===== config.mk =====
export PLATFORM = ihp-sg13g2
export DESIGN_NAME = rs_bank_flat
export DESIGN_NICKNAME = d
export VERILOG_FILES = /design/src/rtl/tomasulo_pkg.sv /design/src/rtl/rs_bank_if.sv /design/src/rtl/rs_entry.sv /design/src/rtl/rs_bank.sv /design/src/flat_wrapper.sv
export SDC_FILE = /design/constraint.sdc
export NUM_CORES = 1
export LEC_CHECK = 0
export BUFFER_PORTS_ARGS = -buffer_cell sg13g2_buf_2
export CAP_MARGIN = 20
export CORE_MARGIN = 17
export CORE_UTILIZATION = 35
export CTS_CLUSTER_SIZE = 4
export DETAILED_ROUTE_END_ITERATION = 7
export GPL_ROUTABILITY_DRIVEN = 0
export GPL_TIMING_DRIVEN = 0
export SETUP_SLACK_MARGIN = 0.1
export SKIP_CTS_REPAIR_TIMING = 1
export SLEW_MARGIN = 15
export SYNTH_ARGS = -nofsm -noshare
export SYNTH_HDL_FRONTEND = slang
export SYNTH_SLANG_ARGS = --single-unit

===== constraint.sdc =====
create_clock -name CLK -period 6.6 [get_ports CLK]
set_clock_uncertainty 0.05 [all_clocks]
set_input_delay 1.65 -clock CLK [delete_from_list [all_inputs] [get_ports CLK]]
set_output_delay 1.65 -clock CLK [all_outputs]
set_load 0.005 [all_outputs]

===== src/rtl/tomasulo_pkg.sv =====
// tomasulo_pkg: definitions shared by the Tomasulo reservation-station slice.
// Holds default operand/tag/opcode widths, the "no dependency" tag value,
// the per-entry state encoding and the CDB broadcast bundle.
package tomasulo_pkg;

  localparam int TAG_W_DEF  = 3;
  localparam int DATA_W_DEF = 16;
  localparam int OP_W_DEF   = 3;

  // A producer tag of zero means the operand value is already present.
  localparam logic [TAG_W_DEF-1:0] NO_DEP = 3'd0;

  typedef enum logic [1:0] {
    RS_FREE  = 2'd0,
    RS_WAIT  = 2'd1,
    RS_READY = 2'd2,
    RS_SENT  = 2'd3
  } rs_state_e;

  typedef struct packed {
    logic                  valid;
    logic [TAG_W_DEF-1:0]  tag;
    logic [DATA_W_DEF-1:0] data;
  } cdb_t;

endpackage


===== src/rtl/rs_bank_if.sv =====
// rs_bank_if: bundles the reservation-station bus signals.
//   issue_*   : issue request into the station (issue_ready back)
//   cdb_*     : common data bus snoop (tag + result)
//   disp_*    : valid/ready dispatch offer towards the functional unit
//   done_*    : completion confirmation from the functional unit
//   flush     : synchronous clear of every entry
//   busy_count, full : occupancy status
// Modport slave is the station side, master is the issue/FU/CDB side.
interface rs_bank_if
  import tomasulo_pkg::*;
#(
  parameter int DEPTH   = 4,
  parameter int DATA_W  = DATA_W_DEF,
  parameter int TAG_W   = TAG_W_DEF,
  parameter int OP_W    = OP_W_DEF,
  parameter int STAMP_W = 10
) ();
  localparam int CNT_W = $clog2(DEPTH + 1);

  logic               issue_valid;
  logic               issue_ready;
  logic [OP_W-1:0]    issue_op;
  logic [DATA_W-1:0]  issue_vj;
  logic [DATA_W-1:0]  issue_vk;
  logic [TAG_W-1:0]   issue_qj;
  logic [TAG_W-1:0]   issue_qk;
  logic [STAMP_W-1:0] issue_stamp;
  logic               cdb_valid;
  logic [TAG_W-1:0]   cdb_tag;
  logic [DATA_W-1:0]  cdb_data;
  logic               disp_valid;
  logic               disp_ready;
  logic [OP_W-1:0]    disp_op;
  logic [DATA_W-1:0]  disp_vj;
  logic [DATA_W-1:0]  disp_vk;
  logic [TAG_W-1:0]   disp_tag;
  logic [STAMP_W-1:0] disp_stamp;
  logic               done_valid;
  logic [TAG_W-1:0]   done_tag;
  logic               flush;
  logic [CNT_W-1:0]   busy_count;
  logic               full;

  modport slave (
    input  issue_valid, issue_op, issue_vj, issue_vk, issue_qj, issue_qk, issue_stamp,
    input  cdb_valid, cdb_tag, cdb_data, disp_ready, done_valid, done_tag, flush,
    output issue_ready, disp_valid, disp_op, disp_vj, disp_vk, disp_tag, disp_stamp,
    output busy_count, full
  );

  modport master (
    output issue_valid, issue_op, issue_vj, issue_vk, issue_qj, issue_qk, issue_stamp,
    output cdb_valid, cdb_tag, cdb_data, disp_ready, done_valid, done_tag, flush,
    input  issue_ready, disp_valid, disp_op, disp_vj, disp_vk, disp_tag, disp_stamp,
    input  busy_count, full
  );
endinterface


===== src/rtl/rs_entry.sv =====
// rs_entry: one reservation-station slot.
// Holds op/vj/vk/qj/qk/stamp and the FREE/WAIT/READY/SENT state machine,
// captures missing operands from the CDB and frees itself on a matching done.
// Ports: CLK, CLR (async reset), flush, alloc + alloc_* (already bypassed
// issue payload), cdb_*, disp_fire (this entry handshaken), done_*,
// and the registered fields as outputs.
module rs_entry
  import tomasulo_pkg::*;
#(
  parameter int DATA_W    = DATA_W_DEF,
  parameter int TAG_W     = TAG_W_DEF,
  parameter int OP_W      = OP_W_DEF,
  parameter int STAMP_W   = 10,
  parameter int ENTRY_TAG = 1
) (
  input  logic               CLK,
  input  logic               CLR,
  input  logic               flush,
  input  logic               alloc,
  input  logic [OP_W-1:0]    alloc_op,
  input  logic [DATA_W-1:0]  alloc_vj,
  input  logic [DATA_W-1:0]  alloc_vk,
  input  logic [TAG_W-1:0]   alloc_qj,
  input  logic [TAG_W-1:0]   alloc_qk,
  input  logic [STAMP_W-1:0] alloc_stamp,
  input  logic               cdb_valid,
  input  logic [TAG_W-1:0]   cdb_tag,
  input  logic [DATA_W-1:0]  cdb_data,
  input  logic               disp_fire,
  input  logic               done_valid,
  input  logic [TAG_W-1:0]   done_tag,
  output rs_state_e          state,
  output logic [OP_W-1:0]    op,
  output logic [DATA_W-1:0]  vj,
  output logic [DATA_W-1:0]  vk,
  output logic [STAMP_W-1:0] stamp
);
  localparam logic [TAG_W-1:0] MY_TAG = TAG_W'(ENTRY_TAG);
  localparam logic [TAG_W-1:0] NO_TAG = TAG_W'(NO_DEP);

  rs_state_e          state_r, state_s;
  logic [OP_W-1:0]    op_r, op_s;
  logic [DATA_W-1:0]  vj_r, vj_s, vk_r, vk_s;
  logic [TAG_W-1:0]   qj_r, qj_s, qk_r, qk_s;
  logic [STAMP_W-1:0] stamp_r, stamp_s;
  logic               cap_j_s, cap_k_s;

  assign cap_j_s = cdb_valid && (qj_r != NO_TAG) && (cdb_tag == qj_r);
  assign cap_k_s = cdb_valid && (qk_r != NO_TAG) && (cdb_tag == qk_r);

  // Next-state and next-field logic; flush overrides any same-cycle event.
  always_comb begin
    state_s = state_r;
    op_s    = op_r;
    vj_s    = vj_r;
    vk_s    = vk_r;
    qj_s    = qj_r;
    qk_s    = qk_r;
    stamp_s = stamp_r;
    if (flush) begin
      state_s = RS_FREE;
      op_s    = '0;
      vj_s    = '0;
      vk_s    = '0;
      qj_s    = '0;
      qk_s    = '0;
      stamp_s = '0;
    end else begin
      case (state_r)
        RS_FREE: begin
          if (alloc) begin
            op_s    = alloc_op;
            vj_s    = alloc_vj;
            vk_s    = alloc_vk;
            qj_s    = alloc_qj;
            qk_s    = alloc_qk;
            stamp_s = alloc_stamp;
            if ((alloc_qj == NO_TAG) && (alloc_qk == NO_TAG)) state_s = RS_READY;
            else state_s = RS_WAIT;
          end else begin
            state_s = RS_FREE;
          end
        end
        RS_WAIT: begin
          // Both operands may be waiting on the same producer.
          if (cap_j_s) begin
            vj_s = cdb_data;
            qj_s = NO_TAG;
          end else begin
            vj_s = vj_r;
          end
          if (cap_k_s) begin
            vk_s = cdb_data;
            qk_s = NO_TAG;
          end else begin
            vk_s = vk_r;
          end
          if ((qj_s == NO_TAG) && (qk_s == NO_TAG)) state_s = RS_READY;
          else state_s = RS_WAIT;
        end
        RS_READY: begin
          if (disp_fire) state_s = RS_SENT;
          else state_s = RS_READY;
        end
        RS_SENT: begin
          if (done_valid && (done_tag == MY_TAG)) state_s = RS_FREE;
          else state_s = RS_SENT;
        end
        default: state_s = RS_FREE;
      endcase
    end
  end

  // Entry state and field registers.
  always_ff @(posedge CLK or posedge CLR) begin
    if (CLR) begin
      state_r <= RS_FREE;
      op_r    <= '0;
      vj_r    <= '0;
      vk_r    <= '0;
      qj_r    <= '0;
      qk_r    <= '0;
      stamp_r <= '0;
    end else begin
      state_r <= state_s;
      op_r    <= op_s;
      vj_r    <= vj_s;
      vk_r    <= vk_s;
      qj_r    <= qj_s;
      qk_r    <= qk_s;
      stamp_r <= stamp_s;
    end
  end

  assign state = state_r;
  assign op    = op_r;
  assign vj    = vj_r;
  assign vk    = vk_r;
  assign stamp = stamp_r;
endmodule


===== src/rtl/rs_bank.sv =====
// rs_bank: multi-entry reservation station.
// Allocates the lowest FREE entry on issue (with same-cycle CDB bypass),
// orders entries with an age matrix, offers the oldest READY entry on the
// dispatch handshake (frozen while stalled), and frees entries on done.
// Ports: CLK, CLR (async active-high reset), bus (rs_bank_if.slave).
module rs_bank
  import tomasulo_pkg::*;
#(
  parameter int DEPTH    = 4,
  parameter int DATA_W   = DATA_W_DEF,
  parameter int TAG_W    = TAG_W_DEF,
  parameter int OP_W     = OP_W_DEF,
  parameter int STAMP_W  = 10,
  parameter int BASE_TAG = 1
) (
  input logic     CLK,
  input logic     CLR,
  rs_bank_if.slave bus
);
  localparam int IDX_W = (DEPTH > 1) ? $clog2(DEPTH) : 1;
  localparam int CNT_W = $clog2(DEPTH + 1);
  localparam logic [TAG_W-1:0] NO_TAG = TAG_W'(NO_DEP);

  if ((BASE_TAG < 1) || ((BASE_TAG + DEPTH - 1) >= (1 << TAG_W))) begin : g_bad_base_tag
    $error("rs_bank: BASE_TAG..BASE_TAG+DEPTH-1 must lie in 1..2^TAG_W-1");
  end

  rs_state_e          ent_state_s [DEPTH];
  logic [OP_W-1:0]    ent_op_s    [DEPTH];
  logic [DATA_W-1:0]  ent_vj_s    [DEPTH];
  logic [DATA_W-1:0]  ent_vk_s    [DEPTH];
  logic [STAMP_W-1:0] ent_stamp_s [DEPTH];
  logic [DEPTH-1:0]   age_r       [DEPTH];  // age_r[i][j]: entry i is older than j

  logic [DEPTH-1:0]  free_s, ready_s, done_hit_s, alloc_vec_s, disp_vec_s, oldest_s;
  logic [IDX_W-1:0]  alloc_idx_s, oldest_idx_s, sel_idx_s, lock_idx_r;
  logic              lock_r, any_ready_s, issue_fire_s, disp_fire_s;
  logic              byp_j_s, byp_k_s;
  logic [TAG_W-1:0]  eff_qj_s, eff_qk_s;
  logic [DATA_W-1:0] eff_vj_s, eff_vk_s;
  logic [CNT_W-1:0]  busy_s;

  // Issue-time bypass: a producer broadcasting now is not waited for.
  assign byp_j_s  = bus.cdb_valid && (bus.issue_qj != NO_TAG) && (bus.cdb_tag == bus.issue_qj);
  assign byp_k_s  = bus.cdb_valid && (bus.issue_qk != NO_TAG) && (bus.cdb_tag == bus.issue_qk);
  assign eff_qj_s = byp_j_s ? NO_TAG : bus.issue_qj;
  assign eff_qk_s = byp_k_s ? NO_TAG : bus.issue_qk;
  assign eff_vj_s = byp_j_s ? bus.cdb_data : bus.issue_vj;
  assign eff_vk_s = byp_k_s ? bus.cdb_data : bus.issue_vk;

  assign issue_fire_s = bus.issue_valid && (|free_s);
  assign any_ready_s  = |ready_s;
  assign sel_idx_s    = lock_r ? lock_idx_r : oldest_idx_s;
  assign disp_fire_s  = any_ready_s && bus.disp_ready;

  for (genvar g = 0; g < DEPTH; g++) begin : g_ent
    assign free_s[g]      = (ent_state_s[g] == RS_FREE);
    assign ready_s[g]     = (ent_state_s[g] == RS_READY);
    assign done_hit_s[g]  = bus.done_valid && (ent_state_s[g] == RS_SENT) &&
                            (bus.done_tag == TAG_W'(BASE_TAG + g));
    assign alloc_vec_s[g] = issue_fire_s && (alloc_idx_s == IDX_W'(g));
    assign disp_vec_s[g]  = disp_fire_s && (sel_idx_s == IDX_W'(g));

    rs_entry #(
      .DATA_W(DATA_W), .TAG_W(TAG_W), .OP_W(OP_W), .STAMP_W(STAMP_W),
      .ENTRY_TAG(BASE_TAG + g)
    ) u_entry (
      .CLK(CLK), .CLR(CLR), .flush(bus.flush),
      .alloc(alloc_vec_s[g]), .alloc_op(bus.issue_op),
      .alloc_vj(eff_vj_s), .alloc_vk(eff_vk_s),
      .alloc_qj(eff_qj_s), .alloc_qk(eff_qk_s), .alloc_stamp(bus.issue_stamp),
      .cdb_valid(bus.cdb_valid), .cdb_tag(bus.cdb_tag), .cdb_data(bus.cdb_data),
      .disp_fire(disp_vec_s[g]), .done_valid(bus.done_valid), .done_tag(bus.done_tag),
      .state(ent_state_s[g]), .op(ent_op_s[g]), .vj(ent_vj_s[g]), .vk(ent_vk_s[g]),
      .stamp(ent_stamp_s[g])
    );
  end

  // Lowest-index FREE entry (scan downwards so the lowest match wins).
  always_comb begin
    alloc_idx_s = '0;
    for (int i = DEPTH - 1; i >= 0; i--) begin
      if (free_s[i]) alloc_idx_s = IDX_W'(i);
      else alloc_idx_s = alloc_idx_s;
    end
  end

  // Oldest READY entry: no other READY entry is older than it.
  always_comb begin
    oldest_s     = ready_s;
    oldest_idx_s = '0;
    for (int i = 0; i < DEPTH; i++) begin
      for (int j = 0; j < DEPTH; j++) begin
        if ((j != i) && ready_s[j] && age_r[j][i]) oldest_s[i] = 1'b0;
        else oldest_s[i] = oldest_s[i];
      end
    end
    for (int i = DEPTH - 1; i >= 0; i--) begin
      if (oldest_s[i]) oldest_idx_s = IDX_W'(i);
      else oldest_idx_s = oldest_idx_s;
    end
  end

  // Age matrix: a newly allocated entry is younger than every occupied one;
  // a freed entry drops out of both its row and column.
  always_ff @(posedge CLK or posedge CLR) begin
    if (CLR) begin
      for (int i = 0; i < DEPTH; i++) age_r[i] <= '0;
    end else if (bus.flush) begin
      for (int i = 0; i < DEPTH; i++) age_r[i] <= '0;
    end else begin
      for (int i = 0; i < DEPTH; i++) begin
        for (int j = 0; j < DEPTH; j++) begin
          if (done_hit_s[i] || done_hit_s[j]) age_r[i][j] <= 1'b0;
          else if (alloc_vec_s[j] && !free_s[i]) age_r[i][j] <= 1'b1;
          else if (alloc_vec_s[i]) age_r[i][j] <= 1'b0;
        end
      end
    end
  end

  // Dispatch lock: a stalled offer keeps its entry until accepted.
  always_ff @(posedge CLK or posedge CLR) begin
    if (CLR) begin
      lock_r     <= 1'b0;
      lock_idx_r <= '0;
    end else if (bus.flush) begin
      lock_r     <= 1'b0;
      lock_idx_r <= '0;
    end else if (any_ready_s && !bus.disp_ready) begin
      lock_r     <= 1'b1;
      lock_idx_r <= sel_idx_s;
    end else begin
      lock_r     <= 1'b0;
    end
  end

  // Dispatch payload mux; all zero when nothing is offered.
  always_comb begin
    bus.disp_valid = any_ready_s;
    bus.disp_op    = '0;
    bus.disp_vj    = '0;
    bus.disp_vk    = '0;
    bus.disp_tag   = '0;
    bus.disp_stamp = '0;
    if (any_ready_s) begin
      bus.disp_op    = ent_op_s[sel_idx_s];
      bus.disp_vj    = ent_vj_s[sel_idx_s];
      bus.disp_vk    = ent_vk_s[sel_idx_s];
      bus.disp_tag   = TAG_W'(BASE_TAG) + TAG_W'(sel_idx_s);
      bus.disp_stamp = ent_stamp_s[sel_idx_s];
    end else begin
      bus.disp_op    = '0;
    end
  end

  // Occupancy count from registered entry state.
  always_comb begin
    busy_s = '0;
    for (int i = 0; i < DEPTH; i++) busy_s = busy_s + CNT_W'(!free_s[i]);
  end

  assign bus.busy_count  = busy_s;
  assign bus.full        = (busy_s == CNT_W'(DEPTH));
  assign bus.issue_ready = |free_s;
endmodule

===== src/flat_wrapper.sv =====
// flat-port wrapper written by rule: the top's interface ports become plain ports
module rs_bank_flat import tomasulo_pkg::*;
#(
  parameter int DEPTH    = 4,
  parameter int DATA_W   = DATA_W_DEF,
  parameter int TAG_W    = TAG_W_DEF,
  parameter int OP_W     = OP_W_DEF,
  parameter int STAMP_W  = 10,
  parameter int BASE_TAG = 1
)
  (CLK, CLR, bus_issue_valid, bus_issue_op, bus_issue_vj, bus_issue_vk, bus_issue_qj, bus_issue_qk, bus_issue_stamp, bus_cdb_valid, bus_cdb_tag, bus_cdb_data, bus_disp_ready, bus_done_valid, bus_done_tag, bus_flush, bus_issue_ready, bus_disp_valid, bus_disp_op, bus_disp_vj, bus_disp_vk, bus_disp_tag, bus_disp_stamp, bus_busy_count, bus_full);
  rs_bank_if #(.DEPTH(DEPTH), .DATA_W(DATA_W), .TAG_W(TAG_W), .OP_W(OP_W), .STAMP_W(STAMP_W)) bus_i ();
  input logic CLK;
  input logic CLR;
  input wire logic [$bits(bus_i.issue_valid)-1:0] bus_issue_valid;
  input wire logic [$bits(bus_i.issue_op)-1:0] bus_issue_op;
  input wire logic [$bits(bus_i.issue_vj)-1:0] bus_issue_vj;
  input wire logic [$bits(bus_i.issue_vk)-1:0] bus_issue_vk;
  input wire logic [$bits(bus_i.issue_qj)-1:0] bus_issue_qj;
  input wire logic [$bits(bus_i.issue_qk)-1:0] bus_issue_qk;
  input wire logic [$bits(bus_i.issue_stamp)-1:0] bus_issue_stamp;
  input wire logic [$bits(bus_i.cdb_valid)-1:0] bus_cdb_valid;
  input wire logic [$bits(bus_i.cdb_tag)-1:0] bus_cdb_tag;
  input wire logic [$bits(bus_i.cdb_data)-1:0] bus_cdb_data;
  input wire logic [$bits(bus_i.disp_ready)-1:0] bus_disp_ready;
  input wire logic [$bits(bus_i.done_valid)-1:0] bus_done_valid;
  input wire logic [$bits(bus_i.done_tag)-1:0] bus_done_tag;
  input wire logic [$bits(bus_i.flush)-1:0] bus_flush;
  output wire logic [$bits(bus_i.issue_ready)-1:0] bus_issue_ready;
  output wire logic [$bits(bus_i.disp_valid)-1:0] bus_disp_valid;
  output wire logic [$bits(bus_i.disp_op)-1:0] bus_disp_op;
  output wire logic [$bits(bus_i.disp_vj)-1:0] bus_disp_vj;
  output wire logic [$bits(bus_i.disp_vk)-1:0] bus_disp_vk;
  output wire logic [$bits(bus_i.disp_tag)-1:0] bus_disp_tag;
  output wire logic [$bits(bus_i.disp_stamp)-1:0] bus_disp_stamp;
  output wire logic [$bits(bus_i.busy_count)-1:0] bus_busy_count;
  output wire logic [$bits(bus_i.full)-1:0] bus_full;
  assign bus_i.issue_valid = bus_issue_valid;
  assign bus_i.issue_op = bus_issue_op;
  assign bus_i.issue_vj = bus_issue_vj;
  assign bus_i.issue_vk = bus_issue_vk;
  assign bus_i.issue_qj = bus_issue_qj;
  assign bus_i.issue_qk = bus_issue_qk;
  assign bus_i.issue_stamp = bus_issue_stamp;
  assign bus_i.cdb_valid = bus_cdb_valid;
  assign bus_i.cdb_tag = bus_cdb_tag;
  assign bus_i.cdb_data = bus_cdb_data;
  assign bus_i.disp_ready = bus_disp_ready;
  assign bus_i.done_valid = bus_done_valid;
  assign bus_i.done_tag = bus_done_tag;
  assign bus_i.flush = bus_flush;
  assign bus_issue_ready = bus_i.issue_ready;
  assign bus_disp_valid = bus_i.disp_valid;
  assign bus_disp_op = bus_i.disp_op;
  assign bus_disp_vj = bus_i.disp_vj;
  assign bus_disp_vk = bus_i.disp_vk;
  assign bus_disp_tag = bus_i.disp_tag;
  assign bus_disp_stamp = bus_i.disp_stamp;
  assign bus_busy_count = bus_i.busy_count;
  assign bus_full = bus_i.full;
  rs_bank #(.DEPTH(DEPTH), .DATA_W(DATA_W), .TAG_W(TAG_W), .OP_W(OP_W), .STAMP_W(STAMP_W), .BASE_TAG(BASE_TAG)) u_core (.CLK(CLK), .CLR(CLR), .bus(bus_i));
endmodule

==> results of run 1 <==
## cells in the mapped netlist (all sizes together)
library cell  instances  share of area (%)
nand2               319                8.7
dfrbpq              227                 39
buf                 213                 11
a21oi               206                7.4
mux2                 93                6.1
nand3                90                2.9
o21ai                89                2.9
nor2                 86                2.3
a22oi                76                2.9
and2                 72                2.3
a21o                 58                2.6
nand4                57                2.2
inv                  53                1.0
a221oi               50                2.6
xnor2                25                1.3
or2                  17               0.55
nand2b               16               0.52
nor3                 15               0.61
and3                 14               0.63
nand3b               13               0.59
nor2b                10               0.37
and4                  6               0.31
nor4                  6               0.23
or3                   3               0.14
or4                   1              0.052
## sequential cells by signal (all words and copies together), names as in the netlist
| signal | flops |
|---|---|
| u_core.g_ent.u_entry.vj | 64 |
| u_core.g_ent.u_entry.vk | 64 |
| u_core.g_ent.u_entry.stamp | 40 |
| u_core.age_r | 12 |
| u_core.g_ent.u_entry.op | 12 |
| u_core.g_ent.u_entry.qj_r | 12 |
| u_core.g_ent.u_entry.qk_r | 12 |
| u_core.g_ent.u_entry.state | 8 |
| u_core.lock_idx_r | 2 |
| u_core.lock_r | 1 |
## metal layers
layer	part of all wire, %	global-route usage, %	vias to the layer above	wire (um)
Metal5	0.12	0	-	104
Metal4	9.2	1.581	17	8164
Metal3	44	17.76	926	39400
Metal2	46	26.73	7671	40970
Metal1	-	-	7266	-
## final cells by class
cell class                      count  area share, %
Multi-Input combinational cell   1322          39.73
Clock buffer                       81          10.74
Buffer                            213          9.286
Timing Repair Buffer              296          6.856
Sequential cell                   227          32.52
Inverter                           53         0.8437
Clock inverter                      1        0.01592
## logic make-up after synthesis
group	Yosys count	synth area share, %
AND/OR/NAND/NOR	725	22.49
AO/OA/AOI/OAI	479	18.39
buffers and inverters	266	12.30
multiplexers	93	6.055
flip-flops	227	39.48
XOR/XNOR	25	1.288
## placed cells by master, fill, tap and decap left out, types with 17 or more instances in the layout
cell type        netlist  final
sg13g2_nand2_1       279    279
sg13g2_buf_1          80    268
sg13g2_a21oi_1       166    166
sg13g2_buf_16         15     96
sg13g2_o21ai_1        89     89
sg13g2_mux2_1         83     83
sg13g2_buf_4          27     27
sg13g2_nand4_1        57     57
sg13g2_or2_1          17     17
sg13g2_and2_1         71     71
sg13g2_nand3_1        90     90
sg13g2_buf_2          43    151
sg13g2_dfrbpq_1      227    227
sg13g2_nand2_2        40     40
sg13g2_nor2_1         77     77
sg13g2_a21o_1         58     58
sg13g2_xnor2_1        25     25
sg13g2_a221oi_1       50     50
sg13g2_inv_1          53     54
sg13g2_a21oi_2        40     40
sg13g2_a22oi_1        76     76
sg13g2_buf_8          48     48
## worst max-delay path by stage
stage / to / slack, ns / from / depth (start not counted)
CTS: bus_disp_vk[13] / 2.05 / u_core.g_ent[3].u_entry.state[1]$_DFF_PP0_ / 14
finish: bus_disp_vk[14] / 2.10 / u_core.g_ent[3].u_entry.state[1]$_DFF_PP0_ / 14
floorplan: u_core.age_r[0]$_DFFE_PP0P_ / 0.85 / CLR / 1
detailed placement: bus_disp_vk[13] / 2.44 / u_core.g_ent[3].u_entry.state[1]$_DFF_PP0_ / 14
global placement: u_core.g_ent[0].u_entry.stamp[3]$_DFFE_PP0P_ / -1.04 / CLR / 2
global route: bus_disp_vk[14] / 1.87 / u_core.g_ent[3].u_entry.state[1]$_DFF_PP0_ / 14
## power by group through the flow
stage	Clock (mW)	Sequential [mW]	Combinational, mW
5_1_grt	2.48	2.32	1.41
6_report	2.43	2.31	1.32
3_5_place_dp	0	2.31	1.28
3_3_place_gp	0	2.34	1.17
4_1_cts	2.41	2.30	1.29
2_1_floorplan	0	2.30	0.834
## critical path, stage by stage, from the launching register on
cell and delay (ns):
sg13g2_dfrbpq_1 0.23, sg13g2_buf_16 0.10, sg13g2_buf_1 0.17, sg13g2_nor2b_2 0.18, sg13g2_nand4_1 0.21, sg13g2_nor2_2 0.10, sg13g2_and2_2 0.14, sg13g2_buf_8 0.09
sg13g2_buf_16 0.07, sg13g2_buf_1 0.37, sg13g2_buf_16 0.18, sg13g2_buf_1 0.21, sg13g2_a221oi_1 0.16, sg13g2_a21oi_2 0.15, sg13g2_buf_2 0.12
## per-stage QoR
| step | utilization (%) | setup slack, ns | std cells | area [um2] |
|---|---|---|---|---|
| 4_1_cts | 43.17 | 2.045 | 2193 | 34190 |
| 5_1_grt | 43.17 | 1.871 | 2193 | 34190 |
| 3_5_place_dp | 38.52 | 2.442 | 2111 | 30510 |
| 3_3_place_gp | 36.80 | -1.039 | 1923 | 29150 |
| 6_report | 43.17 | 2.105 | 2193 | 34190 |
| 2_1_floorplan | - | 0.8510 | 1815 | 28170 |
==> summary by stage, run 1 <==
Status
The flow ran to the end, but the final reports show violations. The checks that failed: fanout limit.

Layout
The share of layout cells above drive strength 1 is 19.70%. The layout overhead on the synthesized area is 21.38%. Fill cells in the final layout number 4789. Summing all multi-input logic gate instances after layout gives 0.01359 mm2. The final-stage net count is 2267. The number of diodes added for antenna fixing is 0. The sequential cell area is 0.01112 mm2.

Timing
The tightest hold path in the finished design has a slack of 0.2329 ns. The summed negative setup slack over all endpoints is 0 ns. The number of max-fanout violations in the final report was 1.

The worst-margin pin slew is 0.4744 ns. The final-report setup violation count is 0. The part of the cycle the worst path needs is 68.11%. Measured against its own limit, the worst slew margin works out to 81.08%.

Setup repair after global routing left no endpoint under its margin. The highest clock rate is 222.5 MHz. The number of max-slew violations in the final report was 0. The final number of hold-violating endpoints was 0. Counting I/O delays and the setup requirement, the final critical path takes 4.495 ns.

Power
The total leakage power is 3073 nW. For this design the ratio of total power to cell area is 177.2 mW/mm2. The peak supply drop is 3.831 mV. The power consumption is 6.058 mW. Net switching is 25.72% of the power. The part of the power in combinational logic is 21.8%. The internal power is 4.497 mW. The part of the total power dissipated in the clock network is 40.1%. The switching component of the power is 1.558 mW.

The proportion of power drawn by flip-flops and latches is 38.1%.

Global route
The number of antenna violations at the first check in global routing is 0. Entering global routing, the biggest net connects 17 pins. The remaining global-route overflow is 0. The number of global-route vias before repair is 15380. Across every metal layer, demand over resource in global routing totals 11.24%. The global-route wire length before repair is 127600 um.

Floorplan
The well tap count is 0. After floorplanning, the core was sized to cover 0.07922 mm2. For this design the top-level I/O count stands at 134. For this configuration, the core starts out at a cell density of 35.56%. The height of the die is 317.7 um. The die is 317.7 um wide.

The total die area is 0.1009 mm2. After floorplanning, the core was divided into 74 placement rows.

Clock network
TritonCTS built the clock tree. The clock slew at the register clock pins of the worst setup and hold paths is 0.02 ns. The tree is rooted in a sg13g2_buf_16. CTS built an H-tree with a depth of 4. Buffers inserted during clock tree synthesis total 74. The total clock sinks is 227. The clock latency reported for the late side of the worst-skew pair is 0.31 ns. The clock passes through at most 3 buffers.

Critical path
For the worst flop-to-flop path, the logic depth is 15. The highest fanout seen on the critical path is 8. The endpoint identified for the worst register-to-register timing path is u_core.g_ent[3].u_entry.vk[0]$_DFFE_PP0P_.

The kind of critical path is reg2out. The kind of start point of the critical path is a flop. STA classifies the critical path endpoint as an output port. For the worst setup path, the data required time is 4.90 ns. In this run the critical register-to-register path is launched from u_core.g_ent[1].u_entry.state[0]$_DFF_PP0_. Setup slack on the worst reg-to-reg path comes out at 4.00 ns. The data arrival at the endpoint of the critical path is 2.80 ns.

Flow run
The reported max-cap violation count is 0.

Place
The number of input and output port buffers inserted is 108. The estimated wirelength of the detail-placed design is 69860 um.

Routing
Dividing the detail-routed wire length by the instance count gives 40.42 um. The detailed-route vias per instance is 7.241. The first-pass detailed-route iteration total is 5. Wires add up to 88630 um. The final antenna-violating net count is 0. The initial detailed-routing violation count is 1347. In the routed design, unresolved DRC markers number 0. The total number of vias is 15880.

Hold path
The path category of the worst min-delay check is reg2reg. The worst hold path terminates at u_core.g_ent[2].u_entry.vk[3]$_DFFE_PP0P_. The worst hold path begins at u_core.g_ent[2].u_entry.vk[3]$_DFFE_PP0P_. The cell depth of the worst hold path is 2.

Synth
The number of synthesized register bits is 227. Counting distinct cell types in the post-synthesis netlist gives 37. After technology mapping, the gate count stands at 1815. The synthesized netlist net count is 1895. The number of synthesis warnings is 1. The per-instance average area after synthesis is 15.52 um2.

After synthesis the cells add up to 0.02817 mm2. For this run, the register share of the synthesized area comes to 39.48%.
Note: power is estimated with default switching activity, not from simulation.
==> run 2, diff against run 1 <==
==> constraint.sdc (replaced) <==
create_clock -name CLK -period 3.7 [get_ports CLK]
set_clock_uncertainty 0.05 [all_clocks]
set_input_delay 0.925 -clock CLK [delete_from_list [all_inputs] [get_ports CLK]]
set_output_delay 0.925 -clock CLK [all_outputs]
set_load 0.005 [all_outputs]
==> run 2 against run 1 <==
Global-route usage up 0.052 points. Power up 78%. Core utilization about the same. Cell area about the same. Final cell count about the same. Critical path depth down 1. Wire length up 0.41%. Critical endpoint is now bus_disp_vj[13]. The flow still finishes with violations (fanout limit). Largest cell class unchanged. Sequential cell count unchanged. Largest power group unchanged.
==> summary by stage, run 2 (synthesis gave the netlist of run 1 again) <==
Floorplan
The height of the die is 317.7 um (unchanged). The number of placement rows is 74 (unchanged). The effective utilization at floorplan is 35.56% (unchanged).

The die boundary width is 317.7 um (unchanged). The number of top-level pins is 134 (unchanged). The well tap count came to 0 (unchanged).

The core region area is 0.07922 mm2 (unchanged). The total die area is 0.1009 mm2 (unchanged).

Routing
The highest metal layer carrying signal wires in the routed design is Metal5. The per-cell routed wire length is 40.60 um (+0.45%). The wire length reported by the detailed router is 88990 um (+0.41%). The detailed-route DRC error count came to 0 (unchanged). The initial detailed-routing violation count was 1300 (-3.5%). The amount of wire on Metal3 after detailed routing came to 39250 um (-0.38%). The total number of vias is 15860 (-0.11%).

The length of routed wiring on Metal2 came to 41670 um (+1.7%). The final antenna-violating net count is 0 (unchanged). The detailed-route vias per instance is 7.236 (about the same). The Metal4 routed wirelength is 7876 um (-3.5%). The first-pass detailed-route iteration total is 5 (unchanged).

Power
The peak supply drop was 4.746 mV (+24%). The total leakage power is 3072 nW (about the same). The power density over the cells is 315.6 mW/mm2 (+78%).

Critical path
The nature of the critical path endpoint is an output port. The kind of start point of the critical path is a flop. The cell with the biggest individual delay on the critical path is sg13g2_buf_1. The setup path with the least slack is of type reg2out. The data arrival at the endpoint of the critical path was 2.47 ns (-0.33 ns).

The delay contributed by the slowest stage of the critical path is 0.33 ns (-0.04 ns). The highest fanout seen on the critical path came to 8 (unchanged). Walking the worst path, the cells encountered are buf_16 > buf_1 > nand3b_1 > and4_1 > buf_8 > nand3b_1 > o21ai_1 > buf_8 > buf_16 > buf_1 > nand2_2 > a21oi_2 > buf_2. The critical path required time is 2.72 ns (-2.18 ns).

Timing
The final worst setup slack is 0.2526 ns (-1.852 ns). The worst-margin pin slew came to 0.4098 ns (-0.06462 ns). The relative slew slack was 83.66% (+2.6 points). The final-report setup violation count is 0 (unchanged). For the finished layout, the period the worst path requires is 3.447 ns. The number of max-slew violations in the final report is 0 (unchanged).

The final number of hold-violating endpoints was 0 (unchanged). Static timing analysis puts the maximum clock frequency at 290.1 MHz. The number of max-fanout violations in the final report is 1 (unchanged). The part of the cycle the worst path needs is 93.17%. Setup repair after global routing left no endpoint under its margin.

Place
The estimated wirelength of the detail-placed design was 70140 um (+0.39%). The number of input and output port buffers inserted is 108 (unchanged). The post-placement setup slack is 0.2671 ns (-2.175 ns).

Layout
Leaving out fill and tap cells, the most frequent cells in the layout are 279 x sg13g2_nand2_1, 262 x sg13g2_buf_1, 227 x sg13g2_dfrbpq_1, 166 x sg13g2_a21oi_1, 155 x sg13g2_buf_2. The layout overhead on the synthesized area is 21.42% (about the same). The number of diodes added for antenna fixing was 0 (unchanged).

The utilization after layout is 43.18% (about the same). The share of layout cells above drive strength 1 is 19.98% (+0.28 points). The final-stage net count is 2266 (-0.044%).

The commonest non-fill, non-tap cell in the layout is sg13g2_nand2_1. The number of fillers in the final layout was 4790 (+0.021%).

Global route
The number of global-route vias before repair is 15410 (+0.20%). The pin count of the biggest net entering global routing is 17 (unchanged). The total global-route track usage is 11.30% (+0.052 points). The remaining global-route overflow came to 0 (unchanged).

The number of antenna violations at the first check in global routing is 0 (unchanged). The global-route wire length before repair was 127700 um (+0.11%).

Clock network
The clock root buffer master is sg13g2_buf_16. The clock latency reported for the late side of the worst-skew pair is 0.32 ns (about the same). The CTS H-tree depth is 4 (unchanged). The total clock sinks is 227 (unchanged). The clock slew at the register clock pins of the worst setup and hold paths is 0.02 ns (about the same). The buffer depth of the longest clock path came to 3 (unchanged). The clock tree from TritonCTS is done. The clock buffer count from CTS is 74 (unchanged).

Status
The checks that failed: fanout limit. The flow ran to the end, but the final reports show violations.

Hold path
The path category of the worst min-delay check is reg2reg.

Flow run
The reported max-cap violation count is 0 (unchanged).
## run 2: changes by cell type in the layout (fill, tap and decap cells not counted), sizes merged
cell | before | now
buf | 590 | 589
## run 2: layout make-up
type	count	area, um2	area share, %
plain buffers	213	3175	9.283
clock buffers	81	3674	10.74
clock inverters	1	5.443	0.01591
inverters	53	290.3	0.8488
multi-input cells	1322	13590	39.72
flip-flops and latches	227	11120	32.51
repair buffers	295	2351	6.875
## run 2: worst paths after layout
path / startpoint / endpoint / slack (ns) / depth (start not counted)
min reg2reg: u_core.g_ent[2].u_entry.vk[11]$_DFFE_PP0P_ / u_core.g_ent[2].u_entry.vk[11]$_DFFE_PP0P_ / 0.23 / 2
min in group asynchronous: CLR / u_core.g_ent[1].u_entry.stamp[2]$_DFFE_PP0P_ / 1.06 / 3
max in group asynchronous: CLR / u_core.g_ent[2].u_entry.vk[11]$_DFFE_PP0P_ / 1.65 / 6
max reg2reg: u_core.g_ent[1].u_entry.state[0]$_DFF_PP0_ / u_core.g_ent[3].u_entry.vk[0]$_DFFE_PP0P_ / 1.19 / 15
min: u_core.g_ent[2].u_entry.vk[11]$_DFFE_PP0P_ / u_core.g_ent[2].u_entry.vk[11]$_DFFE_PP0P_ / 0.23 / 2
max: u_core.g_ent[3].u_entry.state[1]$_DFF_PP0_ / bus_disp_vj[13] / 0.25 / 13
## run 2: critical path: cells and delay by family (launching register included)
| kind | cells | cell delay (ns) |
|---|---|---|
| AO/OA/AOI/OAI | 2 | 0.32 |
| flip-flops | 1 | 0.22 |
| buffers and inverters | 7 | 1.06 |
| AND/OR/NAND/NOR | 4 | 0.55 |
## run 2: stage by stage
| step | setup TNS, ns | hold slack (ns) | cell area (um2) | instances | power, mW |
|---|---|---|---|---|---|
| floorplan | 0 | 0.2129 | 28170 | 1815 | 5.562 |
| global placement | -90.71 | 0.2250 | 29150 | 1923 | 6.239 |
| detailed placement | 0 | 0.2274 | 30500 | 2109 | 6.418 |
| CTS | -1.570 | 0.2329 | 34180 | 2191 | 10.72 |
| global route | 0 | 0.2408 | 34200 | 2192 | 11.08 |
| finish | 0 | 0.2331 | 34200 | 2192 | 10.79 |
## run 2: metal layers
metal	track usage [%]	vias to the layer above
Metal5	0	-
Metal4	1.336	26
Metal3	17.74	974
Metal2	27.24	7589
Metal1	-	7273
## run 2: where the power goes
group          switching [mW]  total [mW]  internal, mW
clock network            1.15        4.31          3.17
logic                    1.40        2.36         0.953
registers               0.221        4.12          3.90
==> run 3, diff against run 2 <==
--- a/config.mk
+++ b/config.mk
@@ -13,6 +13,7 @@
 export DETAILED_ROUTE_END_ITERATION = 7
 export GPL_ROUTABILITY_DRIVEN = 0
 export GPL_TIMING_DRIVEN = 0
+export PLACE_DENSITY_LB_ADDON = 0.1
 export SETUP_SLACK_MARGIN = 0.1
 export SKIP_CTS_REPAIR_TIMING = 1
 export SLEW_MARGIN = 15
==> run 3 against run 2 <==
The run still ends with fanout limit unresolved. Via count is 4.3% lower. Worst setup slack gained 0.0044 ns. Count of clock-buffer cells in the layout is the same. Sequential share of layout area hardly changed.
==> summary by stage, run 3 (synthesis gave the netlist of run 1 again) <==
Routing
The per-cell routed wire length is 41.98 um (+3.4%). The wire length reported by the detailed router is 92020 um (+3.4%). The first-pass detailed-route iteration total is 5 (unchanged). The detailed-route DRC error count is 0 (unchanged). The total number of vias was 15180 (-4.3%). The detailed-route vias per instance is 6.924 (-4.3%).

The final antenna-violating net count was 0 (unchanged). The initial detailed-routing violation count was 1140 (-12%).

Critical path
The critical path goes through buf_8 > buf_1 > nand3b_1 > and4_1 > buf_8 > buf_8 > buf_2 > buf_2 > buf_1 > nand4_1 > nand3_1 > a221oi_1 > a21oi_2 > buf_2. The data arrival at the endpoint of the critical path is 2.47 ns (about the same). Tracing the worst setup path back leads to its startpoint at u_core.g_ent[3].u_entry.state[0]$_DFF_PP0_. The delay contributed by the slowest stage of the critical path is 0.26 ns (-0.07 ns). Among all stages on the critical path, the largest delay is contributed by sg13g2_buf_1. The kind of cell with the highest combined delay along the critical path is buffers and inverters. The highest fanout seen on the critical path came to 8 (unchanged).

The kind of critical path is reg2out. The count of buffering cells on the critical path with inverters included came to 8 (+1). In this run the critical register-to-register path is launched from u_core.g_ent[1].u_entry.state[0]$_DFF_PP0_. STA classifies the critical path startpoint as a flop. The nature of the critical path endpoint is an output port. The critical path required time is 2.72 ns (about the same).

Layout
The number of diodes added for antenna fixing is 0 (unchanged). The layout overhead on the synthesized area is 21.47% (about the same). The library cell used most frequently in the layout, excluding fill and tap cells, is sg13g2_nand2_1. In the layout the commonest cells are 279 x sg13g2_nand2_1, 257 x sg13g2_buf_1, 227 x sg13g2_dfrbpq_1, 166 x sg13g2_a21oi_1, 159 x sg13g2_buf_2. The final-stage net count is 2266 (unchanged). The share of layout cells above drive strength 1 is 20.21% (+0.23 points).

Global route
The number of antenna violations at the first check in global routing was 0 (unchanged). The pin count of the biggest net entering global routing is 17 (unchanged). The remaining global-route overflow came to 0 (unchanged). The total global-route track usage is 11.78% (+0.48 points). The global-route wire length before repair is 131700 um (+3.1%). The number of global-route vias before repair came to 15640 (+1.5%).

Clock network
The clock buffer count from CTS is 74 (unchanged). The clock root buffer master is sg13g2_buf_16. The CTS H-tree depth is 4 (unchanged). The clock latency reported for the late side of the worst-skew pair came to 0.31 ns (about the same). The clock slew at the register clock pins of the worst setup and hold paths was 0.02 ns (about the same). TritonCTS built the clock tree.

The total clock sinks is 227 (unchanged). The buffer depth of the longest clock path is 3 (unchanged).

Floorplan
The die boundary width was 317.7 um (unchanged). The effective utilization at floorplan came to 35.56% (unchanged). The well tap count is 0 (unchanged). The core region area is 0.07922 mm2 (unchanged). The number of top-level pins came to 134 (unchanged). The number of placement rows is 74 (unchanged). The height of the die is 317.7 um (unchanged).

The total die area is 0.1009 mm2 (unchanged).

Timing
The part of the cycle the worst path needs is 93.06% (-0.12 points). The relative slew slack was 83.11% (-0.55 points). The number of max-slew violations in the final report is 0 (unchanged). The summed negative setup slack over all endpoints is 0 ns (unchanged). The final-report setup violation count is 0 (unchanged). The time the worst path needs with I/O delays and setup is 3.443 ns (-0.004357 ns).

The number of max-fanout violations in the final report is 1 (unchanged). The highest clock rate is 290.4 MHz (+0.13%). The final number of hold-violating endpoints came to 0 (unchanged). The worst-margin pin slew is 0.4235 ns (+0.01367 ns). Setup repair after global routing left no endpoint under its margin.

Place
The estimated wirelength of the detail-placed design is 72800 um (+3.8%). The number of input and output port buffers inserted was 108 (unchanged).

Flow run
The reported max-cap violation count is 0 (unchanged).

Hold path
The path category of the worst min-delay check is reg2reg. The startpoint identified for the worst hold timing path is u_core.g_ent[2].u_entry.vk[6]$_DFFE_PP0P_.

Status
The run finished, with violations left. The checks that failed: fanout limit.

Power
The total leakage power is 3050 nW (-0.73%). The peak supply drop is 8.337 mV (+76%). The power consumption came to 10.81 mW (+0.13%). The power density over the cells is 315.8 mW/mm2 (about the same).
## run 3: changes by cell type in the layout (fill, tap and decap cells not counted)
cell / change
sg13g2_buf_1: -5
sg13g2_buf_4: +1
sg13g2_buf_2: +4
## run 3: path summary, 6_finish.rpt
check,cells after the start,end,slack (ns)
max,14,bus_disp_vj[14],0.26
min in group asynchronous,4,u_core.g_ent[1].u_entry.state[0]$_DFF_PP0_,1.31
max reg2reg,15,u_core.g_ent[3].u_entry.vk[0]$_DFFE_PP0P_,1.09
min,2,u_core.g_ent[2].u_entry.vk[6]$_DFFE_PP0P_,0.23
max in group asynchronous,7,u_core.age_r[1]$_DFFE_PP0P_,1.52
min reg2reg,2,u_core.g_ent[2].u_entry.vk[6]$_DFFE_PP0P_,0.23
## run 3: metal layers
| layer | track usage (%) | vias to the layer above | wire length (um) |
|---|---|---|---|
| Metal5 | 0 | - | 131 |
| Metal4 | 0.5312 | 20 | 4343 |
| Metal3 | 20.13 | 504 | 44090 |
| Metal2 | 27.18 | 7402 | 43460 |
| Metal1 | - | 7251 | - |
## run 3: cell type report
type	count	area (um2)
Clock buffer	81	3674
Fill cell	4908	45000
Timing Repair Buffer	295	2366
Multi-Input combinational cell	1322	13590
Sequential cell	227	11120
Clock inverter	1	5.443
Inverter	53	290.3
Buffer	213	3175
## run 3: worst register-to-register path: cells and delay by family (launching register included)
| family | cells | stage delay [ns] |
|---|---|---|
| and+or+nand+nor | 5 | 0.74 |
| buffers and inverters | 9 | 1.42 |
| DFF | 1 | 0.18 |
| AOI/OAI and AO/OA | 1 | 0.11 |
## run 3: per-stage QoR
stage	instance area, um2	hold WS (ns)	cells	setup WS [ns]	util [%]
after floorplan	28170	0.2129	1815	0.5704	-
after CTS	34180	0.2335	2191	-0.2582	43.15
after global placement	29150	0.2256	1923	-0.6670	36.80
after detailed placement	30500	0.2279	2109	0.1262	38.50
after global routing	34220	0.2438	2192	0.1186	43.20
final	34220	0.2349	2192	0.2570	43.20
## run 3: power by group
part           switching [mW]  internal, mW  total (mW)
clock network            1.17          3.17        4.34
logic                    1.40         0.955        2.36
registers               0.210          3.90        4.11
total                    2.78          8.02        10.8
